===== config.mk =====
export PLATFORM = ihp-sg13g2
export DESIGN_NAME = piece_move_ctrl
export DESIGN_NICKNAME = d
export VERILOG_FILES = /design/src/rtl/tetris_pkg.sv /design/src/rtl/piece_move_ctrl_gravity_timer.sv /design/src/rtl/piece_move_ctrl.sv
export SDC_FILE = /design/constraint.sdc
export NUM_CORES = 1
export LEC_CHECK = 0
export BUFFER_PORTS_ARGS = -buffer_cell sg13g2_buf_2
export CORE_ASPECT_RATIO = 1.1
export CORE_MARGIN = 30
export CORE_UTILIZATION = 48
export DETAILED_ROUTE_END_ITERATION = 6
export HOLD_SLACK_MARGIN = 0.06
export PLACE_DENSITY = 0.74
export SYNTH_ARGS = -nofsm -noshare
export SYNTH_HDL_FRONTEND = slang
export SYNTH_HIERARCHICAL = 1
export SYNTH_SLANG_ARGS = --single-unit

===== constraint.sdc =====
create_clock -name clock -period 4 [get_ports clock]
set_input_delay 0.8 -clock clock [delete_from_list [all_inputs] [get_ports clock]]
set_output_delay 0.8 -clock clock [all_outputs]
set_load 0.005 [all_outputs]

===== src/rtl/tetris_pkg.sv =====
// Shared definitions for the falling-piece datapath.
//  FIELD_W/FIELD_H : playfield geometry in cells
//  POS_W           : width of a piece coordinate
//  BLK_W           : bits in a 4x4 piece bitmap
//  state_e         : piece controller states
//  row_inc_sat     : row increment that saturates at the last encodable row
package tetris_pkg;

  localparam int FIELD_W = 20;
  localparam int FIELD_H = 20;
  localparam int POS_W   = 5;
  localparam int BLK_W   = 16;

  typedef enum logic [2:0] {
    ST_IDLE  = 3'd0,
    ST_SPAWN = 3'd1,
    ST_CHECK = 3'd2,
    ST_FALL  = 3'd3,
    ST_LOCK  = 3'd4,
    ST_OVER  = 3'd5
  } state_e;

  // Row + 1, held at the maximum so the row never wraps back to the top.
  function automatic logic [POS_W-1:0] row_inc_sat(input logic [POS_W-1:0] v);
    if (v == {POS_W{1'b1}}) begin
      return v;
    end else begin
      return v + POS_W'(1);
    end
  endfunction

endpackage


===== src/rtl/piece_move_ctrl_gravity_timer.sv =====
// Gravity timer: free-running count of enabled cycles, wrapping every
// GRAV_TICKS cycles and flagging the wrap with a one-cycle tick.
//  clock  in  system clock
//  reset  in  asynchronous active-high reset, count -> 0
//  clear  in  restart the count at 0 (wins over enable, suppresses tick)
//  enable in  advance the count this cycle
//  tick   out count is wrapping on this clock edge
module gravity_timer
  import tetris_pkg::*;
#(
  parameter int GRAV_TICKS = 25_000_000
) (
  input  logic clock,
  input  logic reset,
  input  logic clear,
  input  logic enable,
  output logic tick
);

  localparam int CNT_W = (GRAV_TICKS > 2) ? $clog2(GRAV_TICKS) : 1;
  localparam logic [CNT_W-1:0] CNT_MAX = CNT_W'(GRAV_TICKS - 1);

  logic [CNT_W-1:0] cnt_q;
  logic [CNT_W-1:0] cnt_d;

  // Next count: clear, wrap at CNT_MAX, advance, or hold.
  always_comb begin
    cnt_d = cnt_q;
    if (clear) begin
      cnt_d = {CNT_W{1'b0}};
    end else if (enable) begin
      if (cnt_q == CNT_MAX) begin
        cnt_d = {CNT_W{1'b0}};
      end else begin
        cnt_d = cnt_q + CNT_W'(1);
      end
    end else begin
      cnt_d = cnt_q;
    end
  end

  // Count register.
  always_ff @(posedge clock or posedge reset) begin
    if (reset) begin
      cnt_q <= {CNT_W{1'b0}};
    end else begin
      cnt_q <= cnt_d;
    end
  end

  assign tick = enable & ~clear & (cnt_q == CNT_MAX);

endmodule


===== src/rtl/piece_move_ctrl.sv =====
// Active-piece controller. Spawns a piece from the generator, applies
// player moves and gravity when the move predictor allows them, requests a
// field write when the piece lands and flags game over on a blocked spawn.
//  clock/reset            clock, asynchronous active-high reset
//  game_en                1 = run, 0 = freeze everything
//  btn_*                  one-cycle move pulses (rotate > left > right > drop)
//  *_ok, spawn_ok         predictor verdicts for the registered piece
//  rot_block              clockwise-rotated current piece
//  next_block/next_valid  generator piece; next_ready accepts it
//  block/block_x/block_y  registered active piece and position
//  lock_req/lock_ack      field write handshake
//  piece_active           piece is falling
//  game_over              sticky spawn-collision flag
module piece_move_ctrl
  import tetris_pkg::*;
#(
  parameter int               GRAV_TICKS = 25_000_000,
  parameter logic [POS_W-1:0] SPAWN_X    = 5'd8,
  parameter logic [POS_W-1:0] SPAWN_Y    = 5'd0
) (
  input  logic             clock,
  input  logic             reset,
  input  logic             game_en,
  input  logic             btn_left,
  input  logic             btn_right,
  input  logic             btn_rotate,
  input  logic             btn_drop,
  input  logic             left_ok,
  input  logic             right_ok,
  input  logic             rotate_ok,
  input  logic             down_ok,
  input  logic             spawn_ok,
  input  logic [0:BLK_W-1] rot_block,
  input  logic [0:BLK_W-1] next_block,
  input  logic             next_valid,
  output logic             next_ready,
  output logic [0:BLK_W-1] block,
  output logic [POS_W-1:0] block_x,
  output logic [POS_W-1:0] block_y,
  output logic             lock_req,
  input  logic             lock_ack,
  output logic             piece_active,
  output logic             game_over
);

  state_e             state_q, state_d;
  logic [0:BLK_W-1]   block_q, block_d;
  logic [POS_W-1:0]   x_q, x_d;
  logic [POS_W-1:0]   y_q, y_d;
  logic               pend_q, pend_d;
  logic               lock_req_q, lock_req_d;

  logic drop_sel;
  logic grav_clear;
  logic grav_en;
  logic grav_tick;

  // Soft drop only acts when no higher-priority button is present.
  assign drop_sel   = btn_drop & ~btn_rotate & ~btn_left & ~btn_right;
  // Restart the count on a spawn load and on a successful soft drop.
  assign grav_clear = game_en & (((state_q == ST_SPAWN) & next_valid) |
                                 ((state_q == ST_FALL) & drop_sel & down_ok));
  assign grav_en    = game_en & (state_q == ST_FALL);

  gravity_timer #(
    .GRAV_TICKS (GRAV_TICKS)
  ) u_gravity_timer (
    .clock  (clock),
    .reset  (reset),
    .clear  (grav_clear),
    .enable (grav_en),
    .tick   (grav_tick)
  );

  // Next-state and piece update; at most one action per cycle.
  always_comb begin
    state_d = state_q;
    block_d = block_q;
    x_d     = x_q;
    y_d     = y_q;
    pend_d  = pend_q;
    if (game_en) begin
      case (state_q)
        ST_IDLE: begin
          state_d = ST_SPAWN;
        end
        ST_SPAWN: begin
          if (next_valid) begin
            block_d = next_block;
            x_d     = SPAWN_X;
            y_d     = SPAWN_Y;
            pend_d  = 1'b0;
            state_d = ST_CHECK;
          end else begin
            state_d = ST_SPAWN;
          end
        end
        ST_CHECK: begin
          state_d = spawn_ok ? ST_FALL : ST_OVER;
        end
        ST_FALL: begin
          // A wrap always leaves gravity pending; consuming it below
          // keeps only a wrap from this very cycle.
          pend_d = pend_q | grav_tick;
          if (btn_rotate) begin
            block_d = rotate_ok ? rot_block : block_q;
          end else if (btn_left) begin
            x_d = left_ok ? (x_q - POS_W'(1)) : x_q;
          end else if (btn_right) begin
            x_d = right_ok ? (x_q + POS_W'(1)) : x_q;
          end else if (btn_drop || pend_q) begin
            if (down_ok) begin
              y_d    = row_inc_sat(y_q);
              pend_d = grav_tick;
            end else begin
              state_d = ST_LOCK;
            end
          end else begin
            state_d = ST_FALL;
          end
        end
        ST_LOCK: begin
          state_d = lock_ack ? ST_SPAWN : ST_LOCK;
        end
        ST_OVER: begin
          state_d = ST_OVER;
        end
        default: begin
          state_d = ST_IDLE;
        end
      endcase
    end else begin
      state_d = state_q;
    end
    lock_req_d = (state_d == ST_LOCK);
  end

  // State and piece registers.
  always_ff @(posedge clock or posedge reset) begin
    if (reset) begin
      state_q    <= ST_IDLE;
      block_q    <= {BLK_W{1'b0}};
      x_q        <= SPAWN_X;
      y_q        <= SPAWN_Y;
      pend_q     <= 1'b0;
      lock_req_q <= 1'b0;
    end else begin
      state_q    <= state_d;
      block_q    <= block_d;
      x_q        <= x_d;
      y_q        <= y_d;
      pend_q     <= pend_d;
      lock_req_q <= lock_req_d;
    end
  end

  assign next_ready   = game_en & (state_q == ST_SPAWN);
  assign block        = block_q;
  assign block_x      = x_q;
  assign block_y      = y_q;
  assign lock_req     = lock_req_q;
  assign piece_active = (state_q == ST_FALL);
  assign game_over    = (state_q == ST_OVER);

endmodule


==> results of run 1 <==
registers in the layout, summed over array words and instances, names as in the netlist:
signal,flops
pend_q,1
lock_req,1
state_q,3
block,16
u_gravity_timer/cnt_q,25
block_y,5
block_x,5
layer usage:
layer,track usage,vias to the layer above,wire [µm]
Metal1,-,1410,-
Metal2,0.143,1183,6440
Metal3,0.0797,43,4710
Metal4,0,0,218
Metal5,0,-,0
logic make-up after synthesis:
family / Yosys count
AO/OA/AOI/OAI: 42
XOR/XNOR: 16
buffers and inverters: 28
flip-flops: 56
multiplexers: 37
AND/OR/NAND/NOR: 153
layout make-up:
type	count	area, µm²	area share
inverters	16	87.1	0.0132
clock buffers	9	131	0.0198
multi-input cells	248	2800	0.424
repair buffers	98	847	0.128
flip-flops and latches	56	2740	0.415
power groups by stage:
stage | Sequential [W] | Combinational (W) | Clock [W]
2_1_floorplan | 0.00104 | 0.000326 | 0
3_3_place_gp | 0.00105 | 0.000492 | 0
3_5_place_dp | 0.00105 | 0.000504 | 0
4_1_cts | 0.00104 | 0.000505 | 0.000202
5_1_grt | 0.00105 | 0.000552 | 0.000218
6_report | 0.00104 | 0.000497 | 0.000195
metrics by stage:
stage / total power (W) / setup slack, ns / instance area [µm²] / util / cells
after global placement: 0.00154 / 1.84 / 6480 / 0.551 / 418
after detailed placement: 0.00156 / 1.79 / 6480 / 0.551 / 418
final: 0.00173 / 1.85 / 6610 / 0.562 / 427
after CTS: 0.00175 / 1.85 / 6610 / 0.562 / 427
after global routing: 0.00183 / 1.80 / 6610 / 0.562 / 427
after floorplan: 0.00137 / 2.12 / 5750 / - / 332
worst paths after layout:
| path | from | end | slack, ns | cells past startpoint |
|---|---|---|---|---|
| max | game_en | next_ready | 1.85 | 5 |
| min | u_gravity_timer/cnt_q[5] | u_gravity_timer/cnt_q[5] | 0.31 | 2 |
| max reg2reg | state_q[0] | u_gravity_timer/cnt_q[19] | 2.32 | 8 |
| min reg2reg | u_gravity_timer/cnt_q[5] | u_gravity_timer/cnt_q[5] | 0.31 | 2 |
| max in group asynchronous | reset | block[1] | 2.41 | 5 |
| min in group asynchronous | reset | state_q[2] | 0.80 | 2 |
worst max-delay path: stages:
cell      delay, ns
buf_2          0.09
nand3b_1       0.11
buf_1          0.17
nor2_1         0.08
buf_2          0.09
synth_stat cells (2+ instances only):
cell type | instances | area share
nor4_1 | 7 | 0.013
and2_1 | 8 | 0.013
xnor2_1 | 8 | 0.020
nand3b_1 | 9 | 0.020
a21o_1 | 5 | 0.011
xor2_1 | 8 | 0.020
nor2_1 | 30 | 0.038
nand4_1 | 15 | 0.028
nor2b_1 | 10 | 0.016
a22oi_1 | 4 | 0.0075
nor3_1 | 10 | 0.016
nand2_1 | 20 | 0.025
mux2_1 | 37 | 0.12
and4_1 | 8 | 0.020
o21ai_1 | 12 | 0.019
buf_1 | 2 | 0.0025
nor2_2 | 3 | 0.0057
a21oi_1 | 20 | 0.032
or2_1 | 4 | 0.0063
and3_1 | 4 | 0.0088
inv_1 | 16 | 0.015
nand3_1 | 14 | 0.022
nand2b_1 | 2 | 0.0032
dfrbpq_1 | 56 | 0.48
or3_1 | 4 | 0.0088
buf_2 | 8 | 0.013
==> reports/metrics.yaml, run 1 <==
status: "complete, no violations"
ys_ff_latch: 56
drc: 0
end_kind: "primary output"
setup-violations-final: 0
synth-main-ff-cell: "dfrbpq_1"
numPortBuffers: 75
seqPwrFrac: 0.601
ctsResizeCount: 0
path_class: "primary input to primary output"
worstSetupStartpointType: "primary input"
p_clk_frac: 0.112
initial_core_util: 0.489
synth.avg_cell_area_um2: 17.3
num_io_pins: 76
min_period_ns: 2.15
hold_viol_final: 0
power_density_mw_per_mm2: 262
fill_cells: 667
ant_nets: 0
syn-num-nets: 378
antenna_found_initial: 0
p_switching_w: 0.000421
crit_arrival_ns: 1.35
gp_congestion: 0.574
routedWlPerCell_um: 26.6
synth_comb_area_leader: "simple AND/OR/NAND/NOR gates"
drive_gt1_frac: 0.218
synth_xor_area_frac: 0.0404
cts_hold_buffers: 0
area_growth_pct: 14.8
finalClockSkew_ns: 0.00582
fmax_mhz: 466
tightest_slew_ns: 0.397
overflow: 0
cts_buffers: 9
clkTransAtPathRegs_ns: 0.05
period_share: 0.536
diodes: 0
core_mm2: 0.0118
die_width_um: 164
die_area_mm2: 0.0287
syn_area_mm2: 0.00575
hold_path_class: "flip-flop to flip-flop"
layout_commonest_cell: "buf_2"
grt_pass1_wl_mm: 17.7
p_int_w: 0.00131
nWellTaps: 0
wirelength_mm: 11.4
yosysWarnings: 4
peakVddDrop_v: 0.00241
grt_max_degree: 9
synth.distinct_cells: 34
dr.pass1.iters: 4
htree_levels: 3
synthSimpleGateAreaFrac: 0.258
p_comb_frac: 0.287
synth_cells: 332
grt_pass1_vias: 2717
root_buffer: "buf_4"
cts_max_path_buffers: 2
postCtsSetupRepairBufs: 0
cts_tree: "done"
final_cell_mix: "buf_2 (75), dfrbpq_1 (56), mux2_1 (37)"
clock_sinks: 56
seq_area_frac_synth: 0.477
maxCapViolations: 0
tns_ns: 0
slew_viol_final: 0
clock_latency_ns: 0.23
max_slew_margin: 0.842
p_sw_frac: 0.243
std_cell_rows: 30
worstPathRequired_ns: 3.20
dp_hpwl_mm: 9.39
route.vias.total: 2636
crit_fanout: 8
die_h_um: 175
p_leak_nw: 350
drt-initial-drc-count: 125
rsz0062_at_grt: "no"
nets: 475
synth_compound_area_frac: 0.0716
drv_fanout: 0
hold_ws_ns: 0.310
routed_via_density: 6.17
muxShareOfSynthArea: 0.117
grt_use_total: 0.0541
(Power assumes the default switching activity.)
==> run 2: changes to the inputs <==
--- a/config.mk
+++ b/config.mk
@@ -5,13 +5,14 @@
 export SDC_FILE = /design/constraint.sdc
 export NUM_CORES = 1
 export LEC_CHECK = 0
+export ABC_AREA = 1
 export BUFFER_PORTS_ARGS = -buffer_cell sg13g2_buf_2
 export CORE_ASPECT_RATIO = 1.1
 export CORE_MARGIN = 30
 export CORE_UTILIZATION = 48
 export DETAILED_ROUTE_END_ITERATION = 6
 export HOLD_SLACK_MARGIN = 0.06
-export PLACE_DENSITY = 0.74
+export PLACE_DENSITY = 0.77
 export SYNTH_ARGS = -nofsm -noshare
 export SYNTH_HDL_FRONTEND = slang
 export SYNTH_HIERARCHICAL = 1
==> constraint.sdc (replaced) <==
create_clock -name clock -period 1.9 [get_ports clock]
set_input_delay 0.38 -clock clock [delete_from_list [all_inputs] [get_ports clock]]
set_output_delay 0.38 -clock clock [all_outputs]
set_load 0.005 [all_outputs]
==> reports/metrics.yaml, run 2 <==
status: "complete, no violations"
p_total_w: 0.00355
antenna_found_initial: 0
cts_max_path_buffers: 2
fill_cells: 712
min_from: "block[12]"
slew_viol_final: 0
nWellTaps: 0
cts_tree: "done"
wirelength_mm: 11.9
dp_cells: 506
crit_fanout: 8
synth_xor_area_frac: 0.0125
wl_metal4_um: 277
cp_cell_sequence: "inv_2 > nor3_2 > buf_2 > nand3_1 > a21oi_2 > nor2_1 > inv_1 > nand2_1 > o21ai_1 > a21oi_1"
grt_pass1_wl_mm: 18.5
syn-num-nets: 463
setup-violations-final: 0
stdcell_count: 515
numPortBuffers: 75
ant_nets: 0
worstPathRequired_ns: 2.02
peakVddDrop_v: 0.00879
power_density_mw_per_mm2: 535
routedWlPerCell_um: 23.1
crit_arrival_ns: 1.71
multiInputGateArea_mm2: 0.00260
final_area_mm2: 0.00664
clock_sinks: 56
overflow: 0
final_cell_mix: "buf_2 (76), nand2_1 (72), dfrbpq_1 (56)"
p_comb_frac: 0.256
netlist.area_leader.share: 0.472
dp_hpwl_mm: 9.85
drc: 0
core_mm2: 0.0119
wl_metal2_mm: 6.87
grt_use_total: 0.0560
tns_ns: 0
yosysWarnings: 4
p_clk_frac: 0.117
p_sw_frac: 0.259
hold_viol_final: 0
syn_area_mm2: 0.00582
worstSetupStartpointType: "flip-flop"
synth.most_common_cell: "nand2_1"
synth.area.top_cells: "dfrbpq_1 (47%), nand2_1 (9.0%), o21ai_1 (8.3%), nand3_1 (5.1%), inv_1 (4.8%)"
die_width_um: 165
synth_common_cells: "nand2_1 (72), dfrbpq_1 (56), o21ai_1 (53), inv_1 (51), nor2_1 (36)"
end_kind: "flip-flop"
clkTransAtPathRegs_ns: 0.05
p_leak_nw: 348
die_h_um: 175
path_class: "flip-flop to flip-flop"
max_slew_margin: 0.903
crit_path_max_incr_delay_ns: 0.24
gp_congestion: 0.552
synth.avg_cell_area_um2: 13.9
timing.rr.start: "state_q[0]"
root_buffer: "buf_4"
initial_core_util: 0.490
drt-initial-drc-count: 195
route.vias.total: 3025
p_switching_w: 0.000922
synth.distinct_cells: 28
post_dp_cell_area_mm2: 0.00650
ys_ff_latch: 56
grt_max_degree: 9
synth-main-ff-cell: "dfrbpq_1"
maxCapViolations: 0
cts_hold_buffers: 0
p_int_w: 0.00263
wl_metal3_mm: 4.74
synth_comb_area_leader: "simple AND/OR/NAND/NOR gates"
rsz0062_at_grt: "no"
tightest_slew_ns: 0.244
finalClockSkew_ns: 0.00244
crit_family: "simple AND/OR/NAND/NOR gates"
num_io_pins: 76
synth.largest_area_cell: "dfrbpq_1"
cpMaxStageDelayCell: "dfrbpq_1"
fmax_mhz: 630
hold_ws_ns: 0.292
muxShareOfSynthArea: 0
largest_reg_flops: 25
path_buf_inv: 3
synth_compound_area_frac: 0.118
std_cell_rows: 30
clock_latency_ns: 0.24
area_growth_pct: 14.2
routed_via_density: 5.87
die_area_mm2: 0.0289
regArea_mm2: 0.00274
dr.pass1.iters: 4
drive_gt1_frac: 0.198
r2r_slack_ns: 0.31
seq_area_frac_synth: 0.472
largest-register: "u_gravity_timer/cnt_q"
nets: 563
grt_pass1_vias: 2955
hold_path_class: "flip-flop to flip-flop"
htree_levels: 3
diodes: 0
seqPwrFrac: 0.627
layout_commonest_cell: "buf_2"
synthSimpleGateAreaFrac: 0.316
drv_fanout: 0
synth_cells: 417
min_period_ns: 1.59
crit_start: "state_q[0]"
period_share: 0.835
cts_buffers: 9
## run 2: cell types whose count changed after synthesis, sizes merged, moves of 7 or more
cell | previous run | this run
o21ai | 12 | 53
nand4 | 15 | 4
nand2b | 3 | 23
nand2 | 20 | 77
nand3b | 9 | 0
and4 | 8 | 0
inv | 16 | 55
nor3 | 11 | 25
mux2 | 37 | 0
nand3 | 14 | 33
xor2 | 8 | 1
## run 2: cell type report
cell class | instances | area share
Sequential cell | 56 | 0.413
Timing Repair Buffer | 99 | 0.129
Inverter | 55 | 0.0467
Clock buffer | 9 | 0.0197
Multi-Input combinational cell | 296 | 0.392
## run 2: cell families (layout without fill, tap and decap cells)
group / after synthesis / in the layout
and+or+nand+nor: 217 / 217
buffers and inverters: 65 / 163
DFF: 56 / 56
xor gates and xnor gates: 5 / 5
AOI/OAI and AO/OA: 74 / 74
## run 2: worst reg2reg max path, stage delays in order, from the launching register on
cell and delay, ns:
dfrbpq_1 0.24, inv_2 0.09, nor3_2 0.15, buf_2 0.19, nand3_1 0.12, a21oi_2 0.14, nor2_1 0.15, inv_1 0.13
nand2_1 0.12, o21ai_1 0.10, a21oi_1 0.05
## run 2: stage by stage
stage	utilization	setup WS, ns
6_report	0.560	0.313
5_1_grt	0.560	0.125
4_1_cts	0.559	0.221
3_5_place_dp	0.548	0.0872
3_3_place_gp	0.548	0.164
2_1_floorplan	-	0.306
## run 2: worst paths after layout
kind	cells after the start	end
min in group asynchronous	2	u_gravity_timer/cnt_q[0]
min reg2reg	2	block[12]
max	10	u_gravity_timer/cnt_q[20]
max in group asynchronous	4	u_gravity_timer/cnt_q[21]
min	2	block[12]
max reg2reg	10	u_gravity_timer/cnt_q[20]
## run 2: power groups by stage
stage	Clock, W	Combinational (W)	Sequential, W
floorplan	0	0.000603	0.00223
global route	0.000464	0.00103	0.00226
finish	0.000416	0.000909	0.00223
global placement	0	0.000893	0.00225
detailed placement	0	0.000914	0.00226
CTS	0.000428	0.000920	0.00223
## run 2: per-layer routing
metal,share of wire,global-route usage,vias up
Metal1,-,-,1611
Metal2,0.58,0.150,1358
Metal3,0.40,0.0798,56
Metal5,0,0,-
Metal4,0.023,0.000927,0
## run 2: repair_timing
item,in CTS,in global routing
gates resized for setup,0,1
endpoints found under the setup margin,0,1
setup buffers,0,0
hold endpoints to repair,0,0
